The PDK used here is IHP SG13G2 with a modified .lib file: the timing, capacitance and power values were changed, while the .lef, .gds and wire RC files are unchanged. All results below are for the modified .lib, and differ from what the original PDK gives.

**config.mk**
```make
export PLATFORM = ihp-sg13g2
export DESIGN_NAME = fetch_unit_ras
export DESIGN_NICKNAME = d
export VERILOG_FILES = /design/src/rtl/fetch_unit_ras.sv
export SDC_FILE = /design/constraint.sdc
export NUM_CORES = 1
export LEC_CHECK = 0
export BUFFER_PORTS_ARGS = -buffer_cell sg13g2_buf_2
export CAP_MARGIN = 10
export CORE_ASPECT_RATIO = 1.5
export CORE_MARGIN = 20
export CORE_UTILIZATION = 52
export CTS_CLUSTER_SIZE = 6
export DETAILED_ROUTE_END_ITERATION = 16
export GPL_TIMING_DRIVEN = 0
export HOLD_SLACK_MARGIN = 0.03
export LIB_FILES = /design/modified/sg13g2_stdcell_typ_1p20V_25C.lib
export PLACE_DENSITY = 0.85
export SYNTH_ARGS = -nofsm -noshare
export SYNTH_HDL_FRONTEND = slang
export SYNTH_SLANG_ARGS = --single-unit
```
**constraint.sdc**
```tcl
create_clock -name clk_i -period 2.22 [get_ports clk_i]
set_input_delay 0.333 -clock clk_i [delete_from_list [all_inputs] [get_ports clk_i]]
set_output_delay 0.333 -clock clk_i [all_outputs]
set_load 0.05 [all_outputs]
```
**src/rtl/fetch_unit_ras.sv**
```systemverilog
// fetch_unit_ras: instruction fetch and PC unit with a return-address stack.
//  The control FSM issues fetch_req_i and pc_upd_i/pc_op_i. Instruction memory
//  is read through a mem_cmd_o/mem_addr_o request with a mem_ready_i wait handshake.
//  If mem_ready_i stays low for MAX_WAIT cycles, the fetch is aborted.
// Ports:
//  clk_i, reset_i        clock, synchronous active-high reset
//  fetch_req_i           start a fetch at the PC (IDLE only)
//  pc_upd_i, pc_op_i     PC op: 00 none, 01 branch rel, 10 return, 11 call
//  cond_ok_i, offset_i   branch condition and signed offset
//  mem_ready_i, read_data_i  memory response
//  mem_cmd_o, mem_addr_o registered memory request (01 = read)
//  instr_o, instr_valid_o last fetched instruction and its update pulse
//  fetch_err_o           timeout-abort pulse
//  pc_o, busy_o          next fetch address, fetch in flight
//  ras_full_o/ras_empty_o, ras_ovf_o/ras_unf_o (sticky)  stack status
module fetch_unit_ras #(
  parameter int AW        = 9,
  parameter int DW        = 16,
  parameter int OFFW      = 8,
  parameter int RAS_DEPTH = 4,
  parameter int MAX_WAIT  = 15
) (
  input  logic            clk_i,
  input  logic            reset_i,
  input  logic            fetch_req_i,
  input  logic            pc_upd_i,
  input  logic [1:0]      pc_op_i,
  input  logic            cond_ok_i,
  input  logic [OFFW-1:0] offset_i,
  input  logic            mem_ready_i,
  input  logic [DW-1:0]   read_data_i,
  output logic [1:0]      mem_cmd_o,
  output logic [AW-1:0]   mem_addr_o,
  output logic [DW-1:0]   instr_o,
  output logic            instr_valid_o,
  output logic            fetch_err_o,
  output logic [AW-1:0]   pc_o,
  output logic            busy_o,
  output logic            ras_full_o,
  output logic            ras_empty_o,
  output logic            ras_ovf_o,
  output logic            ras_unf_o
);
  localparam int CW = $clog2(RAS_DEPTH + 1);
  localparam int WW = $clog2(MAX_WAIT + 1);
  localparam logic [1:0] MNONE = 2'b00, MREAD = 2'b01;

  typedef enum logic {IDLE, READ} state_e;

  state_e          state_q, state_d;
  logic [AW-1:0]   pc_q, pc_d, addr_q, addr_d;
  logic [1:0]      cmd_q, cmd_d;
  logic [DW-1:0]   instr_q, instr_d;
  logic            vld_q, vld_d, err_q, err_d, ovf_q, ovf_d, unf_q, unf_d;
  logic [WW-1:0]   wcnt_q, wcnt_d;
  logic [CW-1:0]   cnt_q, cnt_d;
  // ras_q[0] is the top of the stack; the oldest entry falls off the far end
  logic [AW-1:0]   ras_q [RAS_DEPTH];
  logic [AW-1:0]   ras_d [RAS_DEPTH];
  logic [AW-1:0]   off_sx;

  // A size cast of a signed operand sign-extends (or truncates) to AW,
  // so the PC adds below wrap modulo 2^AW in both directions.
  assign off_sx = AW'($signed(offset_i));

  always_comb begin
    state_d = state_q;
    pc_d    = pc_q;
    addr_d  = addr_q;
    cmd_d   = cmd_q;
    instr_d = instr_q;
    vld_d   = 1'b0;
    err_d   = 1'b0;
    wcnt_d  = wcnt_q;
    cnt_d   = cnt_q;
    ovf_d   = ovf_q;
    unf_d   = unf_q;
    ras_d   = ras_q;
    case (state_q)
      IDLE: begin
        if (pc_upd_i) begin
          case (pc_op_i)
            2'b01: if (cond_ok_i) pc_d = pc_q + off_sx;
            2'b11: begin
              for (int i = RAS_DEPTH - 1; i > 0; i--) ras_d[i] = ras_q[i-1];
              ras_d[0] = pc_q;
              if (cnt_q == CW'(RAS_DEPTH)) ovf_d = 1'b1;
              else                         cnt_d = cnt_q + CW'(1);
              pc_d = pc_q + off_sx;
            end
            2'b10: begin
              if (cnt_q == '0) unf_d = 1'b1;
              else begin
                pc_d = ras_q[0];
                for (int i = 0; i < RAS_DEPTH - 1; i++) ras_d[i] = ras_q[i+1];
                cnt_d = cnt_q - CW'(1);
              end
            end
            default: ;
          endcase
        end
        // Fetch address takes any same-cycle PC update into account.
        if (fetch_req_i) begin
          state_d = READ;
          cmd_d   = MREAD;
          addr_d  = pc_d;
          wcnt_d  = '0;
        end
      end
      READ: begin
        if (mem_ready_i) begin
          instr_d = read_data_i;
          pc_d    = addr_q + AW'(1);
          vld_d   = 1'b1;
          state_d = IDLE;
          cmd_d   = MNONE;
          wcnt_d  = '0;
        end else if (wcnt_q == WW'(MAX_WAIT - 1)) begin
          // This is the MAX_WAIT-th cycle without data: give up.
          err_d   = 1'b1;
          state_d = IDLE;
          cmd_d   = MNONE;
          wcnt_d  = '0;
        end else begin
          wcnt_d  = wcnt_q + WW'(1);
        end
      end
      default: state_d = IDLE;
    endcase
  end

  always_ff @(posedge clk_i) begin
    if (reset_i) begin
      state_q <= IDLE;
      pc_q    <= '0;
      addr_q  <= '0;
      cmd_q   <= MNONE;
      instr_q <= '0;
      vld_q   <= 1'b0;
      err_q   <= 1'b0;
      wcnt_q  <= '0;
      cnt_q   <= '0;
      ovf_q   <= 1'b0;
      unf_q   <= 1'b0;
      for (int i = 0; i < RAS_DEPTH; i++) ras_q[i] <= '0;
    end else begin
      state_q <= state_d;
      pc_q    <= pc_d;
      addr_q  <= addr_d;
      cmd_q   <= cmd_d;
      instr_q <= instr_d;
      vld_q   <= vld_d;
      err_q   <= err_d;
      wcnt_q  <= wcnt_d;
      cnt_q   <= cnt_d;
      ovf_q   <= ovf_d;
      unf_q   <= unf_d;
      for (int i = 0; i < RAS_DEPTH; i++) ras_q[i] <= ras_d[i];
    end
  end

  assign mem_cmd_o     = cmd_q;
  assign mem_addr_o    = addr_q;
  assign instr_o       = instr_q;
  assign instr_valid_o = vld_q;
  assign fetch_err_o   = err_q;
  assign pc_o          = pc_q;
  assign busy_o        = (state_q == READ);
  assign ras_full_o    = (cnt_q == CW'(RAS_DEPTH));
  assign ras_empty_o   = (cnt_q == '0);
  assign ras_ovf_o     = ovf_q;
  assign ras_unf_o     = unf_q;
endmodule

```
**ihp-sg13g2_excerpts/config.mk**
```make
# Some lines of ihp-sg13g2/config.mk
# The design's config.mk overrides what is set with ?=.
export DONT_USE_CELLS += \
sg13g2_lgcp_1 \
sg13g2_sighold \
sg13g2_slgcp_1 \
sg13g2_dfrbp_2
export IO_PLACER_V ?= Metal2
export IO_PLACER_H ?= Metal3
export MIN_ROUTING_LAYER    ?= Metal2
export MAX_ROUTING_LAYER    ?= Metal5
```
**ihp-sg13g2_excerpts/tech.lef**
```lef
# Some lines of ihp-sg13g2/lef/sg13g2_tech.lef
LAYER Metal1
  TYPE ROUTING ;
  DIRECTION HORIZONTAL ;
  PITCH 0.42 ;
  WIDTH 0.16 ;
END Metal1
LAYER Metal2
  TYPE ROUTING ;
  DIRECTION VERTICAL ;
  PITCH 0.48 ;
  WIDTH 0.20 ;
END Metal2
LAYER Metal3
  TYPE ROUTING ;
  DIRECTION HORIZONTAL ;
  PITCH 0.42 ;
  WIDTH 0.20 ;
END Metal3
LAYER Metal4
  TYPE ROUTING ;
  DIRECTION VERTICAL ;
  PITCH 0.48 ;
  WIDTH 0.20 ;
END Metal4
LAYER Metal5
  TYPE ROUTING ;
  DIRECTION HORIZONTAL ;
  PITCH 0.42 ;
  WIDTH 0.20 ;
END Metal5
# Some lines of ihp-sg13g2/lef/sg13g2_stdcell.lef
SITE CoreSite
  CLASS CORE ;
  SIZE 0.48 BY 3.78 ;
END CoreSite
```
**ihp-sg13g2_excerpts/setRC.tcl**
```tcl
# Some lines of ihp-sg13g2/setRC.tcl
# kohm/um and pF/um, for estimates until the routed wires are extracted.
set_layer_rc -layer Metal2 -resistance 2.53519E-03 -capacitance 1.69121E-04
set_layer_rc -layer Metal3 -resistance 1.54329E-03 -capacitance 1.82832E-04
set_layer_rc -layer Metal4 -resistance 6.31424E-04 -capacitance 1.66454E-04
set_layer_rc -layer Metal5 -resistance 6.84051E-04 -capacitance 8.57431E-05
set_wire_rc -signal -resistance 2.07259E-03 -capacitance 1.73072E-04
set_wire_rc -clock -resistance 2.48603E-03 -capacitance 1.44812E-04
```
**ihp-sg13g2_excerpts/modified/cells.lib**
```liberty
/* modified .lib: these are not the original PDK's values */
/* Excerpt of the modified library that the flow read. Cells: for some kinds of gate, the type with
   the most instances after synthesis (run 1). It also covers part of the worst setup path after
   synthesis (run 1). Delay tables are given for some arcs of that path, cut to the rows and columns
   near its slews and loads. Where several tables fit an arc's edges, the slowest sets its delay;
   tables that set no delay on this path are left out. The other tables are samples, cut to their
   first index points. Everything else is left out. */
/* /design/modified/sg13g2_stdcell_typ_1p20V_25C.lib (modified) */
library (sg13g2_stdcell_typ_1p20V_25C) {
  delay_model : table_lookup;
  capacitive_load_unit (1,pf);
  leakage_power_unit : "1pW";
  time_unit : "1ns";
  voltage_unit : "1V";
  nom_voltage : 1.2;
  power_lut_template (POWER_7x7ds1) {
    variable_1 : input_transition_time;
    variable_2 : total_output_net_capacitance;
  }
  lu_table_template (TIMING_DELAY_7x7ds1) {
    variable_1 : input_net_transition;
    variable_2 : total_output_net_capacitance;
  }
  power_lut_template (passive_POWER_7x1ds1) {
    variable_1 : input_transition_time;
  }
  cell (sg13g2_a21oi_1) {
    area : 9.072;
    cell_leakage_power : 140.807;
    pin (Y) {
      direction : "output";
      function : "!((A1*A2)+B1)";
    }
    pin (A1) {
      direction : "input";
      capacitance : 0.00265225;
    }
    pin (A2) {
      direction : "input";
      capacitance : 0.00268355;
    }
    pin (B1) {
      direction : "input";
      capacitance : 0.0025329;
    }
  }
  cell (sg13g2_a221oi_1) {
    area : 14.5152;
    pin (Y) {
      direction : "output";
      function : "!((A1*A2)+(B1*B2)+C1)";
      timing () {
        related_pin : "B2";
        timing_sense : negative_unate;
        timing_type : combinational;
        when : "(A1 * !A2 * B1 * !C1)";
        cell_rise (TIMING_DELAY_7x7ds1) {
          index_1 ("0.0186, 0.0966");
          index_2 ("0.001, 0.0234");
          values ( \
            "0.162077, 0.463419", \
            "0.205763, 0.509761" \
          );
        }
      }
    }
    pin (A1) {
      direction : "input";
      capacitance : 0.00261056;
    }
    pin (A2) {
      direction : "input";
      capacitance : 0.00264217;
    }
    pin (B1) {
      direction : "input";
      capacitance : 0.00257359;
    }
    pin (B2) {
      direction : "input";
      capacitance : 0.00265812;
    }
    pin (C1) {
      direction : "input";
      capacitance : 0.00251319;
    }
  }
  cell (sg13g2_and2_1) {
    area : 9.072;
    cell_leakage_power : 166.508;
    pin (X) {
      direction : "output";
      function : "(A*B)";
      timing () {
        related_pin : "A";
        timing_sense : positive_unate;
        timing_type : combinational;
        cell_rise (TIMING_DELAY_7x7ds1) {
          index_1 ("0.0186, 0.0966");
          index_2 ("0.001, 0.0234, 0.039");
          values ( \
            "0.107402, 0.218833, 0.289632", \
            "0.159549, 0.272557, 0.343233" \
          );
        }
      }
    }
    pin (A) {
      direction : "input";
      capacitance : 0.00241543;
    }
    pin (B) {
      direction : "input";
      capacitance : 0.00240931;
    }
  }
  cell (sg13g2_buf_1) {
    area : 7.2576;
    cell_leakage_power : 130.174;
    pin (X) {
      direction : "output";
      function : "A";
      timing () {
        related_pin : "A";
        timing_sense : positive_unate;
        timing_type : combinational;
        cell_rise (TIMING_DELAY_7x7ds1) {
          index_1 ("0.0186, 0.0966, 0.174");
          index_2 ("0.001, 0.0234");
          values ( \
            "0.052683, 0.122234", \
            "0.0879528, 0.158182", \
            "0.110015, 0.181026" \
          );
        }
      }
    }
    pin (A) {
      direction : "input";
      capacitance : 0.00201442;
    }
  }
  cell (sg13g2_dfrbpq_1) {
    area : 48.9888;
    cell_leakage_power : 592.199;
    pin (Q) {
      direction : "output";
      function : "IQ";
      timing () {
        related_pin : "CLK";
        timing_sense : non_unate;
        timing_type : rising_edge;
        cell_rise (TIMING_DELAY_7x7ds1) {
          index_1 ("0.0186, 0.0966");
          index_2 ("0.039, 0.0648, 0.108");
          values ( \
            "0.278116, 0.353579, 0.479098", \
            "0.318291, 0.393378, 0.51898" \
          );
        }
      }
    }
    pin (CLK) {
      direction : "input";
      capacitance : 0.00246502;
      internal_power () {
        rise_power (passive_POWER_7x1ds1) {
          index_1 ("0.0186, 0.0966");
          values ( \
            "0.00839557, 0.00810198" \
          );
        }
      }
    }
    pin (D) {
      direction : "input";
      capacitance : 0.00126346;
    }
    pin (RESET_B) {
      direction : "input";
      capacitance : 0.00452713;
    }
    ff (IQ,IQN) {
      clear : "RESET_B'";
      clocked_on : "CLK";
      next_state : "D";
    }
  }
  cell (sg13g2_inv_1) {
    area : 5.4432;
    cell_leakage_power : 76.2339;
    pin (Y) {
      direction : "output";
      function : "!(A)";
      timing () {
        related_pin : "A";
        timing_sense : negative_unate;
        timing_type : combinational;
        cell_rise (TIMING_DELAY_7x7ds1) {
          index_1 ("0.0186, 0.0966, 0.174");
          index_2 ("0.001, 0.0234, 0.039");
          values ( \
            "0.0277623, 0.114611, 0.172985", \
            "0.0537751, 0.171962, 0.232662", \
            "0.0667701, 0.217391, 0.28517" \
          );
        }
      }
    }
    pin (A) {
      direction : "input";
      capacitance : 0.00338359;
    }
  }
  cell (sg13g2_mux2_1) {
    area : 18.144;
    cell_leakage_power : 403.996;
    pin (X) {
      direction : "output";
      function : "(!S*A0)+(S*A1)";
      timing () {
        related_pin : "S";
        timing_sense : negative_unate;
        timing_type : combinational;
        when : "(A0 * !A1)";
        cell_fall (TIMING_DELAY_7x7ds1) {
          index_1 ("0.174, 0.3294");
          index_2 ("0.001, 0.0234");
          values ( \
            "0.208727, 0.279885", \
            "0.241685, 0.312944" \
          );
        }
      }
    }
    pin (A0) {
      direction : "input";
      capacitance : 0.0025303;
    }
    pin (A1) {
      direction : "input";
      capacitance : 0.002625;
    }
    pin (S) {
      direction : "input";
      capacitance : 0.00459578;
    }
  }
  cell (sg13g2_nand2_1) {
    area : 7.2576;
    cell_leakage_power : 142.18;
    pin (Y) {
      direction : "output";
      function : "!(A*B)";
      internal_power () {
        related_pin : "B";
        rise_power (POWER_7x7ds1) {
          index_1 ("0.0186, 0.0966, 0.174");
          index_2 ("0.001, 0.0234, 0.039");
          values ( \
            "0.00140025, 0.00150616, 0.00148844", \
            "0.00129074, 0.00140844, 0.00141217", \
            "0.00137425, 0.00136417, 0.00139081" \
          );
        }
      }
    }
    pin (A) {
      direction : "input";
      capacitance : 0.00363627;
    }
    pin (B) {
      direction : "input";
      capacitance : 0.00375243;
    }
  }
  cell (sg13g2_nand2_2) {
    area : 10.8864;
    pin (Y) {
      direction : "output";
      function : "!(A*B)";
      timing () {
        related_pin : "A";
        timing_sense : negative_unate;
        timing_type : combinational;
        cell_fall (TIMING_DELAY_7x7ds1) {
          index_1 ("0.0186, 0.0966, 0.174");
          index_2 ("0.001, 0.0468");
          values ( \
            "0.0280366, 0.129772", \
            "0.0491508, 0.171584", \
            "0.061064, 0.207901" \
          );
        }
      }
    }
    pin (A) {
      direction : "input";
      capacitance : 0.00704544;
    }
    pin (B) {
      direction : "input";
      capacitance : 0.00719854;
    }
  }
  cell (sg13g2_nand4_1) {
    area : 10.8864;
    pin (Y) {
      direction : "output";
      function : "!(A*B*C*D)";
      timing () {
        related_pin : "C";
        timing_sense : negative_unate;
        timing_type : combinational;
        cell_fall (TIMING_DELAY_7x7ds1) {
          index_1 ("0.0186, 0.0966");
          index_2 ("0.001, 0.0234, 0.039");
          values ( \
            "0.0799816, 0.259685, 0.383417", \
            "0.105888, 0.289973, 0.414126" \
          );
        }
      }
    }
    pin (A) {
      direction : "input";
      capacitance : 0.0036175;
    }
    pin (B) {
      direction : "input";
      capacitance : 0.00379303;
    }
    pin (C) {
      direction : "input";
      capacitance : 0.00381663;
    }
    pin (D) {
      direction : "input";
      capacitance : 0.00377917;
    }
  }
  cell (sg13g2_nor2_1) {
    area : 7.2576;
    cell_leakage_power : 91.2159;
    pin (Y) {
      direction : "output";
      function : "!(A+B)";
      timing () {
        related_pin : "A";
        timing_sense : negative_unate;
        timing_type : combinational;
        cell_rise (TIMING_DELAY_7x7ds1) {
          index_1 ("0.0186, 0.0966, 0.174");
          index_2 ("0.001, 0.0234");
          values ( \
            "0.0532738, 0.219605", \
            "0.0833255, 0.259131", \
            "0.0996544, 0.293619" \
          );
        }
      }
      internal_power () {
        related_pin : "B";
        rise_power (POWER_7x7ds1) {
          index_1 ("0.0186, 0.0966, 0.174");
          index_2 ("0.001, 0.0234, 0.039");
          values ( \
            "0.00221144, 0.00262507, 0.00262755", \
            "0.00212886, 0.0023743, 0.00240947", \
            "0.00228141, 0.00235241, 0.00237126" \
          );
        }
      }
    }
    pin (A) {
      direction : "input";
      capacitance : 0.00364882;
    }
    pin (B) {
      direction : "input";
      capacitance : 0.00350287;
    }
  }
  cell (sg13g2_o21ai_1) {
    area : 9.072;
    cell_leakage_power : 302.67;
    pin (Y) {
      direction : "output";
      function : "!((A1+A2)*B1)";
      timing () {
        related_pin : "A1";
        timing_sense : negative_unate;
        timing_type : combinational;
        cell_rise (TIMING_DELAY_7x7ds1) {
          index_1 ("0.0186, 0.0966, 0.174");
          index_2 ("0.001, 0.0234, 0.039");
          values ( \
            "0.078873, 0.26388, 0.390561", \
            "0.112511, 0.302118, 0.429133", \
            "0.134383, 0.334843, 0.462323" \
          );
        }
      }
    }
    pin (A1) {
      direction : "input";
      capacitance : 0.00397843;
    }
    pin (A2) {
      direction : "input";
      capacitance : 0.00394191;
    }
    pin (B1) {
      direction : "input";
      capacitance : 0.00378736;
    }
  }
  cell (sg13g2_or2_1) {
    area : 9.072;
    cell_leakage_power : 249.322;
    pin (X) {
      direction : "output";
      function : "(A+B)";
      timing () {
        related_pin : "A";
        timing_sense : positive_unate;
        timing_type : combinational;
        cell_rise (TIMING_DELAY_7x7ds1) {
          index_1 ("0.0186, 0.0966, 0.174");
          index_2 ("0.001, 0.0234");
          values ( \
            "0.06764, 0.146809", \
            "0.112236, 0.192034", \
            "0.140996, 0.221837" \
          );
        }
      }
    }
    pin (A) {
      direction : "input";
      capacitance : 0.00214781;
    }
    pin (B) {
      direction : "input";
      capacitance : 0.00199849;
    }
  }
  cell (sg13g2_tiehi) {
    area : 7.2576;
    cell_leakage_power : 89.4218;
    pin (L_HI) {
      direction : "output";
      function : "1";
    }
  }
  cell (sg13g2_xnor2_1) {
    area : 14.5152;
    cell_leakage_power : 315.523;
    pin (Y) {
      direction : "output";
      function : "!(A^B)";
      timing () {
        related_pin : "A";
        timing_sense : non_unate;
        timing_type : combinational;
        cell_rise (TIMING_DELAY_7x7ds1) {
          index_1 ("0.0186, 0.0966");
          index_2 ("0.001, 0.0234, 0.039");
          values ( \
            "0.0783304, 0.268438, 0.39794", \
            "0.11799, 0.31476, 0.444786" \
          );
        }
      }
    }
    pin (A) {
      direction : "input";
      capacitance : 0.00601532;
    }
    pin (B) {
      direction : "input";
      capacitance : 0.00544449;
    }
  }
}
```
The following results are with the modified .lib, not the original.
* Cells and area after synthesis (run 1), for the excerpt's cell types
Cells by type:
- dfrbpq_1 | number 83, total area 4066.1 µm²
- nor2_1 | number 83, total area 602.4 µm²
- nand2_1 | number 79, total area 573.4 µm²
- a21oi_1 | number 59, total area 535.2 µm²
- buf_1 | number 41, total area 297.6 µm²
- o21ai_1 | number 37, total area 335.7 µm²
- mux2_1 | number 28, total area 508.0 µm²
- xnor2_1 | number 15, total area 217.7 µm²
- and2_1 | number 14, total area 127.0 µm²
- inv_1 | number 14, total area 76.2 µm²
- a221oi_1 | number 9, total area 130.6 µm²
- nand4_1 | number 6, total area 65.3 µm²
- or2_1 | number 4, total area 36.3 µm²
- nand2_2 | number 1, total area 10.9 µm²
- tiehi | number 1, total area 7.3 µm²
- other types (23) | number 119, total area 1356.8 µm²
- all cells | number 593, total area 8946.4 µm²

* Worst setup path after synthesis (run 1), arc by arc
OpenSTA, ideal clock, no wires.
Launch: path type flip-flop to flip-flop, clock arrival at the launching flip-flop 0.0000 ns
Arcs:
- dfrbpq_1 | timing arc CLK->Q, edge in and out rise->rise, slew at the input 0.0000 ns, fanout 2, load 0.0578 pF, cell delay 0.3234 ns
- buf_8 | timing arc A->X, edge in and out rise->rise, slew at the input 0.2528 ns, fanout 6, load 0.0216 pF, cell delay 0.1536 ns
- nand2_2 | timing arc A->Y, edge in and out rise->fall, slew at the input 0.0374 ns, fanout 2, load 0.0098 pF, cell delay 0.0537 ns
- o21ai_1 | timing arc A1->Y, edge in and out fall->rise, slew at the input 0.0450 ns, fanout 5, load 0.0186 pF, cell delay 0.2368 ns
- a21o_1 | timing arc A1->X, edge in and out rise->rise, slew at the input 0.2553 ns, fanout 1, load 0.0020 pF, cell delay 0.2492 ns
- buf_1 | timing arc A->X, edge in and out rise->rise, slew at the input 0.0475 ns, fanout 4, load 0.0140 pF, cell delay 0.1062 ns
- nand4_1 | timing arc C->Y, edge in and out rise->fall, slew at the input 0.0709 ns, fanout 1, load 0.0026 pF, cell delay 0.1104 ns
- a221oi_1 | timing arc B2->Y, edge in and out fall->rise, slew at the input 0.0762 ns, fanout 1, load 0.0046 pF, cell delay 0.2436 ns
- mux2_1 | timing arc S->X, edge in and out rise->fall, slew at the input 0.1954 ns, fanout 2, load 0.0053 pF, cell delay 0.2269 ns
- a221oi_1 | timing arc B2->Y, edge in and out fall->rise, slew at the input 0.0456 ns, fanout 1, load 0.0012 pF, cell delay 0.1806 ns
End of the path: arrival time 1.8845 ns, data required time 2.0603 ns, path slack 0.1758 ns

The following results are with the modified .lib, not the original.
==> report_table.html, run 1 <==
<table>
<tr><th>Metric</th><th>Value</th></tr>
<tr><th colspan="2">Worst setup path</th></tr>
<tr><td>Worst R2R End</td><td>ras_q[28]</td></tr>
<tr><td>Setup slack of the most critical reg-to-reg path</td><td>0.15 ns</td></tr>
<tr><td>Cell type of the slowest stage on the worst timing path</td><td>sg13g2_and2_1</td></tr>
<tr><td>Worst path required time</td><td>2.38 ns</td></tr>
<tr><td>Category of the worst setup path launch point</td><td>flop</td></tr>
<tr><td>Depth of the worst register-to-register path</td><td>10</td></tr>
<tr><td>Worst setup EP type</td><td>flop</td></tr>
<tr><td>Maximum net fanout on the critical path</td><td>8</td></tr>
<tr><td>Launching point of the worst reg2reg path</td><td>busy_o</td></tr>
<tr><td>Worst setup path startpoint</td><td>busy_o</td></tr>
<tr><td>Cell Chain, Critical Path</td><td>buf_2 &gt; nor2_1 &gt; and2_1 &gt; o21ai_1 &gt; buf_1 &gt; buf_1 &gt; buf_1 &gt; buf_1 &gt; nor2_1 &gt; nor3_1</td></tr>
<tr><td>Worst setup endpoint</td><td>ras_q[28]</td></tr>
<tr><td>Path type of the worst setup path</td><td>flop to flop</td></tr>
<tr><td>Data arrival at the endpoint of the critical path</td><td>approximately 2.2 ns</td></tr>
<tr><td>Slowest cell delay on critical path</td><td>0.32 ns</td></tr>
<tr><td>Cell repeated most along the worst path</td><td>sg13g2_buf_1</td></tr>
<tr><th colspan="2">Drt</th></tr>
<tr><td>Total iterations of the first detailed-routing run</td><td>5</td></tr>
<tr><td>Antenna-violating nets left</td><td>0</td></tr>
<tr><td>Wire length reported by the detailed router</td><td>approximately 20,000 um</td></tr>
<tr><td>Detailed-route vias per instance</td><td>between 6 and 7</td></tr>
<tr><td>Final routed DRC violation total</td><td>0</td></tr>
<tr><td>Initial detailed-routing violation count</td><td>between 400 and 500</td></tr>
<tr><td>Overall via count from detail_route</td><td>~5,000</td></tr>
<tr><td>Wire per inst</td><td>25.3 um</td></tr>
<tr><th colspan="2">Floorplanning</th></tr>
<tr><td>Std cell rows</td><td>41</td></tr>
<tr><td>Initial Utilization</td><td>a little over half</td></tr>
<tr><td># IOs</td><td>between 70 and 80</td></tr>
<tr><td>Core Region</td><td>approximately 0.017 mm^2</td></tr>
<tr><td>Die Wd</td><td>between 100 and 150 um</td></tr>
<tr><td>Total Die Area</td><td>roughly 0.030 mm^2</td></tr>
<tr><td>Die outline height</td><td>~200 um</td></tr>
<tr><td>Tap Cells</td><td>0</td></tr>
<tr><th colspan="2">Flow run</th></tr>
<tr><td>Number of violations of the max-capacitance limit</td><td>0</td></tr>
<tr><th colspan="2">Placement</th></tr>
<tr><td>Placed insts</td><td>776</td></tr>
<tr><td>Placed inst area</td><td>0.0104 mm^2</td></tr>
<tr><td>RD Place Congestion</td><td>between 0.5 and 0.6</td></tr>
<tr><td>Final HPWL from detailed placement</td><td>~16,000 um</td></tr>
<tr><td>Count of port buffers added during placement</td><td>just under 70</td></tr>
<tr><th colspan="2">Pwr</th></tr>
<tr><td>Portion of total power attributed to the clock network</td><td>approximately two fifths</td></tr>
<tr><td>Static leakage power</td><td>approximately 570 nW</td></tr>
<tr><td>Portion of total power attributed to combinational logic</td><td>between 10 and 15%</td></tr>
<tr><td>Sw Share</td><td>between 20% and 30%</td></tr>
<tr><td>Maximum resistive drop on vdd</td><td>~7800 uV</td></tr>
<tr><td>Power share of the sequential group</td><td>approximately 45%</td></tr>
<tr><td>Internal cell power</td><td>roughly 2.8 mW</td></tr>
<tr><td>Switching power total</td><td>0.815 mW</td></tr>
<tr><td>Power per standard cell area</td><td>322 mW/mm^2</td></tr>
<tr><th colspan="2">STA</th></tr>
<tr><td>Upper clock frequency limit</td><td>0.483 GHz</td></tr>
<tr><td>Number of failing hold endpoints at the final stage</td><td>0</td></tr>
<tr><td>Worst Skew</td><td>0.00792 ns</td></tr>
<tr><td>Final Slew Violations</td><td>0</td></tr>
<tr><td>Max-fanout violation count</td><td>1</td></tr>
<tr><td>Worst slew margin relative to its limit</td><td>about 86%</td></tr>
<tr><td>Hold_ws</td><td>roughly 0.24 ns</td></tr>
<tr><td>RSZ-0062 raised after global routing</td><td>no</td></tr>
<tr><td>Minimum period implied by the final worst setup slack</td><td>2.07 ns</td></tr>
<tr><td>Final setup violation count</td><td>0</td></tr>
<tr><td>Transition at the pin with the smallest max-transition slack</td><td>roughly 0.36 ns</td></tr>
<tr><td>Tcrit/Tclk final</td><td>between 90% and 100%</td></tr>
<tr><th colspan="2">Synthesis</th></tr>
<tr><td>Synthesis Warnings</td><td>1</td></tr>
<tr><td>Sequential cell area fraction in the yosys report</td><td>between 40% and 50%</td></tr>
<tr><td>Unique masters post-synth</td><td>38</td></tr>
<tr><td>Number of register bits inferred by synthesis</td><td>83</td></tr>
<tr><td>Cell Area, Synth</td><td>approximately 0.009 mm^2</td></tr>
<tr><td>Cell count after synthesis</td><td>about 590</td></tr>
<tr><td>Post-synth top flop</td><td>sg13g2_dfrbpq_1</td></tr>
<tr><td>Post-synthesis average cell area</td><td>between 15 and 20 um^2</td></tr>
<tr><th colspan="2">Layout</th></tr>
<tr><td>Final instance area</td><td>between 0.01 and 0.015 mm^2</td></tr>
<tr><td>Count of filler cells inserted in the layout</td><td>approximately 800</td></tr>
<tr><td>Post-route non-filler standard cell count</td><td>approximately 800</td></tr>
<tr><td>Antenna cell count</td><td>0</td></tr>
<tr><td>Most common library cell in the layout ignoring fill and taps</td><td>sg13g2_buf_2</td></tr>
<tr><td>Post-layout nets</td><td>around 830</td></tr>
<tr><td>Layout overhead on the synthesized area</td><td>26.2%</td></tr>
<tr><td>Util after Layout</td><td>about two thirds</td></tr>
<tr><td>Commonest non-fill, non-tap cells in the layout</td><td>sg13g2_buf_2 (89), sg13g2_nor2_1 (83), sg13g2_dfrbpq_1 (83), sg13g2_tiehi (83), sg13g2_nand2_1 (79)</td></tr>
<tr><td>Fraction of layout cells with a size suffix above 1</td><td>between 10% and 20%</td></tr>
<tr><th colspan="2">Run status</th></tr>
<tr><td>Outcome</td><td>finished with violations</td></tr>
<tr><td>Violated checks</td><td>max-fanout violations</td></tr>
<tr><th colspan="2">Worst hold path</th></tr>
<tr><td>Kind of path behind the tightest hold check</td><td>primary input to flop</td></tr>
<tr><td>Start point of the worst hold path</td><td>read_data_i[14]</td></tr>
<tr><th colspan="2">CTS</th></tr>
<tr><td>Clock latency on the worst-skew pair</td><td>0.30 ns</td></tr>
<tr><td>Maximum buffer depth of the clock tree</td><td>2</td></tr>
<tr><td>Number of clock buffers inserted by TritonCTS</td><td>17</td></tr>
<tr><td>CTS tree</td><td>done</td></tr>
<tr><td>CTS root buf</td><td>sg13g2_buf_8</td></tr>
<tr><td>Count of hold buffers inserted by post-cts repair</td><td>0</td></tr>
<tr><td>Clk pin slew, worst setup/hold paths</td><td>0.03 ns</td></tr>
<tr><td>Clock tree sinks</td><td>between 80 and 90</td></tr>
<tr><td>Number of H-tree levels</td><td>4</td></tr>
<tr><th colspan="2">Global routing</th></tr>
<tr><td>Number of antenna violations at the first check in global routing</td><td>0</td></tr>
<tr><td>Global Route Usage Sum</td><td>9.65%</td></tr>
<tr><td>Pin count of the biggest net entering global routing</td><td>17</td></tr>
<tr><td>GRT Residual Overflow</td><td>0</td></tr>
<tr><td>Via count of the first global-routing pass</td><td>~4,700</td></tr>
<tr><td>First-pass GRT wire length</td><td>between 30,000 and 40,000 um</td></tr>
</table>
-- cells in the mapped netlist (3+ instances only) --
cell type,number,area (um^2)
sg13g2_xnor2_1,15,218
sg13g2_a21o_1,6,76.2
sg13g2_nor2_1,83,602
sg13g2_buf_1,41,298
sg13g2_nand2b_1,6,54.4
sg13g2_mux2_1,28,508
sg13g2_inv_1,14,76.2
sg13g2_buf_8,5,118
sg13g2_and2_1,14,127
sg13g2_a21oi_1,59,535
sg13g2_buf_2,4,36.3
sg13g2_dfrbpq_1,83,4070
sg13g2_or2_1,4,36.3
sg13g2_nand3_1,11,99.8
sg13g2_a221oi_1,9,131
sg13g2_nand4_1,6,65.3
sg13g2_buf_4,6,87.1
sg13g2_and3_1,4,50.8
sg13g2_and4_1,3,43.5
sg13g2_o21ai_1,37,336
sg13g2_nor2b_1,8,72.6
sg13g2_a22oi_1,11,119
sg13g2_nor3_1,33,299
sg13g2_nand2_1,79,573
sg13g2_nand3b_1,4,50.8
-- area by class of cell --
class | count | area [um^2] | share of cell area, %
timing repair buffer | 103 | 878 | 7.78
clock buffer | 30 | 867 | 7.68
tie | 84 | 610 | 5.40
buffer | 56 | 539 | 4.77
inverter | 15 | 87.1 | 0.771
sequential | 83 | 4070 | 36.0
multi-input combinational | 437 | 4240 | 37.6
-- per-stage QoR --
step / setup slack, ns / setup TNS [ns] / power [mW]
CTS: 0.0153 / 0 / 3.65
finish: 0.151 / 0 / 3.64
global route: 0.0177 / 0 / 3.77
detailed placement: -0.120 / -1.13 / 2.14
floorplan: 0.176 / 0 / 1.99
global placement: 0.00977 / 0 / 2.10
-- logic make-up after synthesis --
logic type / synth area share [%]
buffers and inverters: 6.96
AOI/OAI and AO/OA: 14.0
muxes: 5.90
and+or+nand+nor: 24.7
xor gates and xnor gates: 2.76
DFF: 45.4
other: 0.162
-- registers in the layout, indices dropped and copies added (netlist names) --
| register | count |
|---|---|
| busy_o | 1 |
| ras_q | 36 |
| mem_addr_o | 9 |
| pc_o | 9 |
| instr_valid_o | 1 |
| mem_cmd_o | 1 |
| instr_o | 16 |
| wcnt_q | 4 |
| ras_unf_o | 1 |
| cnt_q | 3 |
| ras_ovf_o | 1 |
| fetch_err_o | 1 |
-- how the worst min path moves through the flow --
stage,end,slack (ns),depth (start not counted)
after CTS,instr_o[14],0.20,3
final,instr_o[14],0.24,3
after detailed placement,instr_o[0],0.33,2
after floorplan,ras_q[3],0.32,2
after global routing,instr_o[9],0.21,3
after global placement,ras_ovf_o,0.33,2
-- power by group through the flow --
stage,sequential [mW],combinational [mW],clock [mW]
after global placement,1.65,0.455,0
final,1.64,0.499,1.51
after global routing,1.64,0.540,1.59
after detailed placement,1.65,0.485,0
after floorplan,1.71,0.287,0
after CTS,1.64,0.489,1.52
-- critical path: cells and delay by family, from the launching register on --
kind / cells / cell delay, ns
AO/OA/AOI/OAI: 1 / 0.08
buffers and inverters: 5 / 0.83
flip-flops: 1 / 0.18
AND/OR/NAND/NOR: 4 / 0.82
-- layer usage --
layer / up-vias / global-route usage (%) / routed length, um
Metal5: - / 0 / 0
Metal4: 0 / 0.381 / 1820
Metal3: 307 / 11.8 / 7040
Metal1: 2410 / - / -
Metal2: 2267 / 28.8 / 11600
-- what timing repair did --
action | in CTS | in global routing
endpoints found under the setup margin | 0 | 21
gates resized for setup | 0 | 4
setup buffers | 0 | 2
(Power assumes the default switching activity.)
==> run 2: changes to the inputs <==
- CTS_BUF_LIST: unset -> sg13g2_buf_8
The following results are with the modified .lib, not the original.
==> run 2 against run 1 <==
Effect of this change:
- the flow still finishes with violations (max-fanout violations)
- count of clock-buffer cells in the layout shrank 13
- highest routed layer is now Metal5
- worst hold slack improved by 0.061 ns
- sequential share of layout area is 1.3 points higher
- final area decreased by 3.5%
- non-clock buffer count is the same
- core utilization decreased by 2.4 points
- critical endpoint is now mem_addr_o[8]
- clock skew down 0.0030 ns
==> report_table.html, run 2 (synthesis gave the netlist of run 1 again) <==
<table>
<tr><th>Metric</th><th>Value</th></tr>
<tr><th colspan="2">Placement</th></tr>
<tr><td>Placed inst area</td><td>0.0104 mm^2 (unchanged)</td></tr>
<tr><td>RD Place Congestion</td><td>0.515 (unchanged)</td></tr>
<tr><td>Count of port buffers added during placement</td><td>68 (unchanged)</td></tr>
<tr><td>Final HPWL from detailed placement</td><td>16,300 um (unchanged)</td></tr>
<tr><th colspan="2">Floorplanning</th></tr>
<tr><td># IOs</td><td>75 (unchanged)</td></tr>
<tr><td>Core Region</td><td>0.0165 mm^2 (unchanged)</td></tr>
<tr><td>Total Die Area</td><td>0.0295 mm^2 (unchanged)</td></tr>
<tr><td>Initial Utilization</td><td>54.2% (unchanged)</td></tr>
<tr><td>Std cell rows</td><td>41 (unchanged)</td></tr>
<tr><td>Die Wd</td><td>147 um (unchanged)</td></tr>
<tr><td>Tap Cells</td><td>0 (unchanged)</td></tr>
<tr><td>Die outline height</td><td>201 um (unchanged)</td></tr>
<tr><th colspan="2">Layout</th></tr>
<tr><td>Layout overhead on the synthesized area</td><td>21.8% (was 26.2%)</td></tr>
<tr><td>Commonest non-fill, non-tap cells in the layout</td><td>sg13g2_nor2_1 (83), sg13g2_dfrbpq_1 (83), sg13g2_tiehi (83), sg13g2_nand2_1 (79), sg13g2_buf_2 (76) (was sg13g2_buf_2 (89), sg13g2_nor2_1 (83), sg13g2_dfrbpq_1 (83), sg13g2_tiehi (83), sg13g2_nand2_1 (79))</td></tr>
<tr><td>Max reg flops</td><td>36 (unchanged)</td></tr>
<tr><td>Final instance area</td><td>0.0109 mm^2 (was 0.0113 mm^2)</td></tr>
<tr><td>Antenna cell count</td><td>0 (unchanged)</td></tr>
<tr><td>Count of filler cells inserted in the layout</td><td>849 (was 802)</td></tr>
<tr><td>Post-layout nets</td><td>829 (unchanged)</td></tr>
<tr><td>Fraction of layout cells with a size suffix above 1</td><td>14.2% (was 15.8%)</td></tr>
<tr><td>Register name with the most flops</td><td>ras_q (unchanged)</td></tr>
<tr><th colspan="2">Drt</th></tr>
<tr><td>Overall via count from detail_route</td><td>4,911 (was 4,984)</td></tr>
<tr><td>Antenna-violating nets left</td><td>0 (unchanged)</td></tr>
<tr><td>Detailed-route vias per instance</td><td>6.08 (was 6.17)</td></tr>
<tr><td>Final routed DRC violation total</td><td>0 (unchanged)</td></tr>
<tr><td>Total iterations of the first detailed-routing run</td><td>4 (was 5)</td></tr>
<tr><td>Initial detailed-routing violation count</td><td>440 (was 417)</td></tr>
<tr><td>Wire per inst</td><td>24.6 um (was 25.3 um)</td></tr>
<tr><td>Wire length reported by the detailed router</td><td>19,900 um (was 20,500 um)</td></tr>
<tr><th colspan="2">CTS</th></tr>
<tr><td>Clock latency on the worst-skew pair</td><td>0.24 ns (was 0.30 ns)</td></tr>
<tr><td>Clock tree sinks</td><td>83 (unchanged)</td></tr>
<tr><td>Number of clock buffers inserted by TritonCTS</td><td>17 (unchanged)</td></tr>
<tr><td>CTS tree</td><td>done (unchanged)</td></tr>
<tr><td>Number of H-tree levels</td><td>4 (unchanged)</td></tr>
<tr><td>Maximum buffer depth of the clock tree</td><td>2 (unchanged)</td></tr>
<tr><td>CTS root buf</td><td>sg13g2_buf_8 (unchanged)</td></tr>
<tr><td>Clk pin slew, worst setup/hold paths</td><td>0.03 ns (about the same)</td></tr>
<tr><th colspan="2">STA</th></tr>
<tr><td>Upper clock frequency limit</td><td>0.476 GHz (was 0.483 GHz)</td></tr>
<tr><td>RSZ-0062 raised after global routing</td><td>no (unchanged)</td></tr>
<tr><td>Worst Skew</td><td>0.00490 ns (was 0.00792 ns)</td></tr>
<tr><td>Final Slew Violations</td><td>0 (unchanged)</td></tr>
<tr><td>Max-fanout violation count</td><td>1 (unchanged)</td></tr>
<tr><td>Worst slew margin relative to its limit</td><td>85.1% (was 85.8%)</td></tr>
<tr><td>Final setup violation count</td><td>0 (unchanged)</td></tr>
<tr><td>Transition at the pin with the smallest max-transition slack</td><td>0.373 ns (was 0.356 ns)</td></tr>
<tr><td>Minimum period implied by the final worst setup slack</td><td>2.10 ns (was 2.07 ns)</td></tr>
<tr><td>Number of failing hold endpoints at the final stage</td><td>0 (unchanged)</td></tr>
<tr><td>Tcrit/Tclk final</td><td>94.7% (was 93.2%)</td></tr>
<tr><th colspan="2">Worst setup path</th></tr>
<tr><td>Slowest cell delay on critical path</td><td>0.28 ns (was 0.32 ns)</td></tr>
<tr><td>Data arrival at the endpoint of the critical path</td><td>2.18 ns (was 2.23 ns)</td></tr>
<tr><td>Cell type of the slowest stage on the worst timing path</td><td>sg13g2_buf_1 (was sg13g2_and2_1)</td></tr>
<tr><td>Worst path required time</td><td>2.30 ns (was 2.38 ns)</td></tr>
<tr><td>Setup slack of the most critical reg-to-reg path</td><td>0.16 ns (was 0.15 ns)</td></tr>
<tr><td>Launching point of the worst reg2reg path</td><td>cnt_q[1] (was busy_o)</td></tr>
<tr><td>Category of the worst setup path launch point</td><td>primary input (was flop)</td></tr>
<tr><td>Worst setup EP type</td><td>flop (unchanged)</td></tr>
<tr><td>Depth of the worst register-to-register path</td><td>11 (was 10)</td></tr>
<tr><td>Worst R2R End</td><td>pc_o[8] (was ras_q[28])</td></tr>
<tr><td>Maximum net fanout on the critical path</td><td>8 (unchanged)</td></tr>
<tr><td>Path type of the worst setup path</td><td>primary input to flop (was flop to flop)</td></tr>
<tr><td>Cell Chain, Critical Path</td><td>buf_2 &gt; nor2b_1 &gt; buf_1 &gt; buf_1 &gt; a22oi_1 &gt; nand2b_1 &gt; a22oi_1 &gt; buf_2 &gt; a21oi_1 &gt; nor2_1 &gt; nor4_2 (was buf_2 &gt; nor2_1 &gt; and2_1 &gt; o21ai_1 &gt; buf_1 &gt; buf_1 &gt; buf_1 &gt; buf_1 &gt; nor2_1 &gt; nor3_1)</td></tr>
<tr><th colspan="2">Global routing</th></tr>
<tr><td>Pin count of the biggest net entering global routing</td><td>17 (unchanged)</td></tr>
<tr><td>Global Route Usage Sum</td><td>9.42% (was 9.65%)</td></tr>
<tr><td>First-pass GRT wire length</td><td>31,100 um (was 31,800 um)</td></tr>
<tr><td>Via count of the first global-routing pass</td><td>4,725 (was 4,735)</td></tr>
<tr><td>GRT Residual Overflow</td><td>0 (unchanged)</td></tr>
<tr><td>Number of antenna violations at the first check in global routing</td><td>0 (unchanged)</td></tr>
<tr><th colspan="2">Pwr</th></tr>
<tr><td>Overall power of the completed layout</td><td>3.03 mW (was 3.64 mW)</td></tr>
<tr><td>Maximum resistive drop on vdd</td><td>3760 uV (was 7770 uV)</td></tr>
<tr><td>Power per standard cell area</td><td>278 mW/mm^2 (was 322 mW/mm^2)</td></tr>
<tr><td>Static leakage power</td><td>594 nW (was 574 nW)</td></tr>
<tr><th colspan="2">Flow run</th></tr>
<tr><td>Number of violations of the max-capacitance limit</td><td>0 (unchanged)</td></tr>
<tr><th colspan="2">Run status</th></tr>
<tr><td>Violated checks</td><td>max-fanout violations (unchanged)</td></tr>
<tr><td>Outcome</td><td>finished with violations (unchanged)</td></tr>
<tr><th colspan="2">Worst hold path</th></tr>
<tr><td>Start point of the worst hold path</td><td>read_data_i[0] (was read_data_i[14])</td></tr>
<tr><td>Kind of path behind the tightest hold check</td><td>primary input to flop (unchanged)</td></tr>
<tr><td>Depth of the worst hold-timing path</td><td>3 (unchanged)</td></tr>
<tr><td>Worst-case hold path end point</td><td>instr_o[0] (was instr_o[14])</td></tr>
</table>
run 2: cell count changes in the layout (fill, tap and decap cells not counted):
cell and delta:
sg13g2_buf_2 -13, sg13g2_buf_8 +16, sg13g2_buf_16 -16, sg13g2_inv_1 +13
run 2: per-layer routing:
| layer | global-route usage [%] | up-vias | share of wire, % | wire length [um] |
|---|---|---|---|---|
| Metal1 | - | 2408 | - | - |
| Metal4 | 0.397 | 2 | 9.0 | 1790 |
| Metal2 | 28.0 | 2196 | 57 | 11200 |
| Metal3 | 11.5 | 305 | 34 | 6840 |
| Metal5 | 0 | - | 0.025 | 5 |
run 2: repair_timing:
item                       4_1_cts  5_1_grt
hold buffers                     0        0
setup endpoints to repair        0       21
setup buffers                    0        2
gates resized for setup          0        4
run 2: layout make-up:
class / count / area, um^2 / share of cell area [%]
buffer: 56 / 539 / 4.95
clock buffer: 17 / 401 / 3.68
clock inverter: 13 / 70.8 / 0.649
inverter: 15 / 87.1 / 0.799
multi-input combinational: 437 / 4240 / 39.0
sequential: 83 / 4070 / 37.3
tie: 84 / 610 / 5.60
timing repair buffer: 103 / 878 / 8.06
run 2: how the worst max path moves through the flow:
stage | startpoint | end | slack (ns) | cells past startpoint
5_1_grt | busy_o | ras_q[17] | 0.02 | 10
2_1_floorplan | pc_o[0] | mem_addr_o[6] | 0.18 | 9
4_1_cts | cnt_q[1] | ras_q[17] | 0.02 | 11
3_5_place_dp | pc_upd_i | ras_q[17] | -0.12 | 11
6_report | pc_op_i[1] | mem_addr_o[8] | 0.12 | 11
3_3_place_gp | pc_op_i[1] | mem_addr_o[8] | 0.01 | 10
run 2: stage by stage:
step	hold slack (ns)	setup TNS (ns)	setup slack (ns)	std cells	utilization (%)
after floorplan	0.316	0	0.176	675	-
after global placement	0.325	0	0.00977	743	61.5
after detailed placement	0.332	-1.13	-0.120	776	63.0
after CTS	0.274	0	0.0205	806	65.8
after global routing	0.279	0	0.0162	808	66.0
final	0.298	0	0.117	808	66.0
run 2: worst max-delay path, delay by kind of cell:
family	cells	cell delay, ns
simple gates	4	0.58
buf+inv	4	0.67
compound gates	3	0.60
run 2: power by group:
part / total [mW] / switching [mW] / internal (mW)
registers: 1.63 / 0.0300 / 1.60
logic: 0.496 / 0.322 / 0.174
clock network: 0.897 / 0.390 / 0.507
total: 3.03 / 0.742 / 2.29
==> run 3: changes to the inputs <==
- CTS_BUF_LIST: sg13g2_buf_8 -> sg13g2_buf_4
The following results are with the modified .lib, not the original.
==> run 3 against run 2 <==
Effect of this change:
- combinational power is essentially flat
- sequential power barely moved
- worst hold slack worse by 0.079 ns
- via count up 0.14%
- first-iteration DRC count fell by 13%
- highest routed layer unchanged
- critical path type is now flop to flop
- the flow still finishes with violations (max-fanout violations)
- wire length up 0.61%
- core utilization shrank 0.22 points
- sequential cell count unchanged
- global-route usage is 0.085 points higher
- die area did not move
- critical path depth stayed put
==> report_table.html, run 3 (synthesis gave the netlist of run 1 again) <==
<table>
<tr><th>Metric</th><th>Value</th></tr>
<tr><th colspan="2">Worst setup path</th></tr>
<tr><td>Maximum net fanout on the critical path</td><td>5 (was 8)</td></tr>
<tr><td>Launching point of the worst reg2reg path</td><td>cnt_q[1] (unchanged)</td></tr>
<tr><td>Cell Chain, Critical Path</td><td>buf_1 &gt; or3_1 &gt; buf_1 &gt; inv_4 &gt; a22oi_1 &gt; nand2b_1 &gt; a22oi_1 &gt; buf_2 &gt; a21oi_1 &gt; nor2_1 &gt; nor4_2 (was buf_2 &gt; nor2b_1 &gt; buf_1 &gt; buf_1 &gt; a22oi_1 &gt; nand2b_1 &gt; a22oi_1 &gt; buf_2 &gt; a21oi_1 &gt; nor2_1 &gt; nor4_2)</td></tr>
<tr><td>Worst path required time</td><td>2.40 ns (was 2.30 ns)</td></tr>
<tr><td>Worst R2R End</td><td>pc_o[8] (unchanged)</td></tr>
<tr><td>Data arrival at the endpoint of the critical path</td><td>2.24 ns (was 2.18 ns)</td></tr>
<tr><td>Cell type of the slowest stage on the worst timing path</td><td>sg13g2_a22oi_1 (was sg13g2_buf_1)</td></tr>
<tr><td>Crit path max-delay family</td><td>buffers and inverters (unchanged)</td></tr>
<tr><td>Category of the worst setup path launch point</td><td>flop (was primary input)</td></tr>
<tr><td>Slowest cell delay on critical path</td><td>0.22 ns (was 0.28 ns)</td></tr>
<tr><td>Depth of the worst register-to-register path</td><td>11 (unchanged)</td></tr>
<tr><td>Worst setup EP type</td><td>flop (unchanged)</td></tr>
<tr><td>Setup slack of the most critical reg-to-reg path</td><td>0.16 ns (about the same)</td></tr>
<tr><td>Path type of the worst setup path</td><td>flop to flop (was primary input to flop)</td></tr>
<tr><td>CP Buf/Inv Count</td><td>4 (unchanged)</td></tr>
<tr><th colspan="2">Pwr</th></tr>
<tr><td>Sw Share</td><td>24.1% (was 24.5%)</td></tr>
<tr><td>Portion of total power attributed to combinational logic</td><td>17.2% (was 16.4%)</td></tr>
<tr><td>Internal cell power</td><td>2.20 mW (was 2.29 mW)</td></tr>
<tr><td>Maximum resistive drop on vdd</td><td>5090 uV (was 3760 uV)</td></tr>
<tr><td>Switching power total</td><td>0.699 mW (was 0.742 mW)</td></tr>
<tr><td>Static leakage power</td><td>593 nW (was 594 nW)</td></tr>
<tr><td>Power per standard cell area</td><td>267 mW/mm^2 (was 278 mW/mm^2)</td></tr>
<tr><td>Power share of the sequential group</td><td>56.1% (was 54.0%)</td></tr>
<tr><td>Portion of total power attributed to the clock network</td><td>26.7% (was 29.6%)</td></tr>
<tr><th colspan="2">STA</th></tr>
<tr><td>Hold_ws</td><td>0.219 ns (was 0.298 ns)</td></tr>
<tr><td>Final Slew Violations</td><td>0 (unchanged)</td></tr>
<tr><td>Worst Skew</td><td>0.00723 ns (was 0.00490 ns)</td></tr>
<tr><td>Max-fanout violation count</td><td>1 (unchanged)</td></tr>
<tr><td>Number of failing hold endpoints at the final stage</td><td>0 (unchanged)</td></tr>
<tr><td>Sum Neg Setup Slack</td><td>0 ns (unchanged)</td></tr>
<tr><td>Final setup violation count</td><td>0 (unchanged)</td></tr>
<tr><td>RSZ-0062 raised after global routing</td><td>no (unchanged)</td></tr>
<tr><td>Tcrit/Tclk final</td><td>92.6% (was 94.7%)</td></tr>
<tr><td>Minimum period implied by the final worst setup slack</td><td>2.06 ns (was 2.10 ns)</td></tr>
<tr><td>Transition at the pin with the smallest max-transition slack</td><td>0.376 ns (was 0.373 ns)</td></tr>
<tr><td>Worst slew margin relative to its limit</td><td>85.0% (was 85.1%)</td></tr>
<tr><td>Upper clock frequency limit</td><td>0.486 GHz (was 0.476 GHz)</td></tr>
<tr><th colspan="2">Global routing</th></tr>
<tr><td>Global Route Usage Sum</td><td>9.51% (was 9.42%)</td></tr>
<tr><td>Via count of the first global-routing pass</td><td>4,700 (was 4,725)</td></tr>
<tr><td>First-pass GRT wire length</td><td>31,200 um (was 31,100 um)</td></tr>
<tr><td>Pin count of the biggest net entering global routing</td><td>17 (unchanged)</td></tr>
<tr><td>Number of antenna violations at the first check in global routing</td><td>0 (unchanged)</td></tr>
<tr><td>GRT Residual Overflow</td><td>0 (unchanged)</td></tr>
<tr><th colspan="2">Floorplanning</th></tr>
<tr><td>Core Region</td><td>0.0165 mm^2 (unchanged)</td></tr>
<tr><td># IOs</td><td>75 (unchanged)</td></tr>
<tr><td>Die Wd</td><td>147 um (unchanged)</td></tr>
<tr><td>Die outline height</td><td>201 um (unchanged)</td></tr>
<tr><td>Total Die Area</td><td>0.0295 mm^2 (unchanged)</td></tr>
<tr><td>Std cell rows</td><td>41 (unchanged)</td></tr>
<tr><td>Initial Utilization</td><td>54.2% (unchanged)</td></tr>
<tr><td>Tap Cells</td><td>0 (unchanged)</td></tr>
<tr><th colspan="2">Worst hold path</th></tr>
<tr><td>Depth of the worst hold-timing path</td><td>3 (unchanged)</td></tr>
<tr><td>Worst-case hold path end point</td><td>instr_o[0] (unchanged)</td></tr>
<tr><td>Start point of the worst hold path</td><td>read_data_i[0] (unchanged)</td></tr>
<tr><td>Kind of path behind the tightest hold check</td><td>primary input to flop (unchanged)</td></tr>
<tr><th colspan="2">Drt</th></tr>
<tr><td>Total iterations of the first detailed-routing run</td><td>5 (was 4)</td></tr>
<tr><td>Top Layer Used</td><td>Metal5 (unchanged)</td></tr>
<tr><td>Wire per inst</td><td>24.7 um (was 24.6 um)</td></tr>
<tr><td>Antenna-violating nets left</td><td>0 (unchanged)</td></tr>
<tr><td>Metal3 layer wire length in the routed design</td><td>6900 um (was 6840 um)</td></tr>
<tr><td>Total Metal4 wirelength after detailed routing</td><td>1800 um (was 1790 um)</td></tr>
<tr><td>Overall via count from detail_route</td><td>4,918 (was 4,911)</td></tr>
<tr><td>WL Metal2</td><td>11,300 um (was 11,200 um)</td></tr>
<tr><td>Initial detailed-routing violation count</td><td>382 (was 440)</td></tr>
<tr><td>Wire length reported by the detailed router</td><td>20,000 um (was 19,900 um)</td></tr>
<tr><td>Final routed DRC violation total</td><td>0 (unchanged)</td></tr>
<tr><td>Detailed-route vias per instance</td><td>6.09 (was 6.08)</td></tr>
<tr><th colspan="2">Layout</th></tr>
<tr><td>Commonest non-fill, non-tap cells in the layout</td><td>sg13g2_nor2_1 (83), sg13g2_dfrbpq_1 (83), sg13g2_tiehi (83), sg13g2_nand2_1 (79), sg13g2_buf_2 (76) (unchanged)</td></tr>
<tr><td>Antenna cell count</td><td>0 (unchanged)</td></tr>
<tr><td>Post-layout nets</td><td>829 (unchanged)</td></tr>
<tr><td>Register name with the most flops</td><td>ras_q (unchanged)</td></tr>
<tr><td>Max reg flops</td><td>36 (unchanged)</td></tr>
<tr><td>Fraction of layout cells with a size suffix above 1</td><td>15.8% (was 14.2%)</td></tr>
<tr><td>Util after Layout</td><td>65.8% (was 66.0%)</td></tr>
<tr><td>Layout overhead on the synthesized area</td><td>21.4% (was 21.8%)</td></tr>
<tr><th colspan="2">Flow run</th></tr>
<tr><td>Number of violations of the max-capacitance limit</td><td>0 (unchanged)</td></tr>
<tr><th colspan="2">CTS</th></tr>
<tr><td>Number of H-tree levels</td><td>4 (unchanged)</td></tr>
<tr><td>Number of clock buffers inserted by TritonCTS</td><td>17 (unchanged)</td></tr>
<tr><td>CTS tree</td><td>done (unchanged)</td></tr>
<tr><td>Maximum buffer depth of the clock tree</td><td>2 (unchanged)</td></tr>
<tr><td>CTS root buf</td><td>sg13g2_buf_4 (was sg13g2_buf_8)</td></tr>
<tr><td>Clock latency on the worst-skew pair</td><td>0.31 ns (was 0.24 ns)</td></tr>
<tr><td>Clock tree sinks</td><td>83 (unchanged)</td></tr>
<tr><td>Clk pin slew, worst setup/hold paths</td><td>0.05 ns (was 0.03 ns)</td></tr>
<tr><td>Count of hold buffers inserted by post-cts repair</td><td>0 (unchanged)</td></tr>
<tr><th colspan="2">Placement</th></tr>
<tr><td>Count of port buffers added during placement</td><td>68 (unchanged)</td></tr>
<tr><td>RD Place Congestion</td><td>0.515 (unchanged)</td></tr>
<tr><td>Final HPWL from detailed placement</td><td>16,300 um (unchanged)</td></tr>
<tr><th colspan="2">Run status</th></tr>
<tr><td>Outcome</td><td>finished with violations (unchanged)</td></tr>
<tr><td>Violated checks</td><td>max-fanout violations (unchanged)</td></tr>
</table>
run 3: worst max-delay path by stage:
stage,slack [ns],cells after the start,startpoint,to
after global placement,0.01,10,pc_op_i[1],mem_addr_o[8]
after global routing,0.003,10,busy_o,ras_q[17]
final,0.16,11,cnt_q[1],pc_o[8]
after floorplan,0.18,9,pc_o[0],mem_addr_o[6]
after detailed placement,-0.12,11,pc_upd_i,ras_q[17]
after CTS,0.01,11,cnt_q[1],ras_q[17]
run 3: power by group through the flow:
stage / combinational (mW) / clock, mW / sequential [mW]
3_5_place_dp: 0.485 / 0 / 1.65
4_1_cts: 0.489 / 0.784 / 1.63
6_report: 0.498 / 0.775 / 1.63
5_1_grt: 0.539 / 0.848 / 1.63
3_3_place_gp: 0.455 / 0 / 1.65
2_1_floorplan: 0.287 / 0 / 1.71
run 3: metal layers:
metal	GRT usage, %	up-vias
Metal1	-	2414
Metal2	28.1	2225
Metal3	11.7	277
Metal4	0.492	2
Metal5	0	-
run 3: layout make-up:
type,count,area [um^2]
repair buffers,103,878
inverters,15,87.1
plain buffers,56,539
fillers,855,5660
flip-flops and latches,83,4070
clock buffers,30,435
tie cells,84,610
multi-input cells,437,4240
run 3: tightest hold or removal path: cells and delay by family:
kind | cells | cell delay, ns
AND/OR/NAND/NOR | 1 | 0.03
AO/OA/AOI/OAI | 1 | 0.07
buffers and inverters | 1 | 0.06
run 3: what timing repair did:
item,CTS,global route
resized for setup,0,4
setup buffers,0,2
setup endpoints to repair,0,21
run 3: stage by stage:
step | std cells | area (um^2) | setup WS [ns] | power, mW
after floorplan | 675 | 9540 | 0.176 | 1.99
final | 808 | 10900 | 0.163 | 2.90
after global placement | 743 | 10200 | 0.00977 | 2.10
after CTS | 806 | 10800 | 0.00978 | 2.90
after global routing | 808 | 10900 | 0.00265 | 3.02
after detailed placement | 776 | 10400 | -0.120 | 2.14
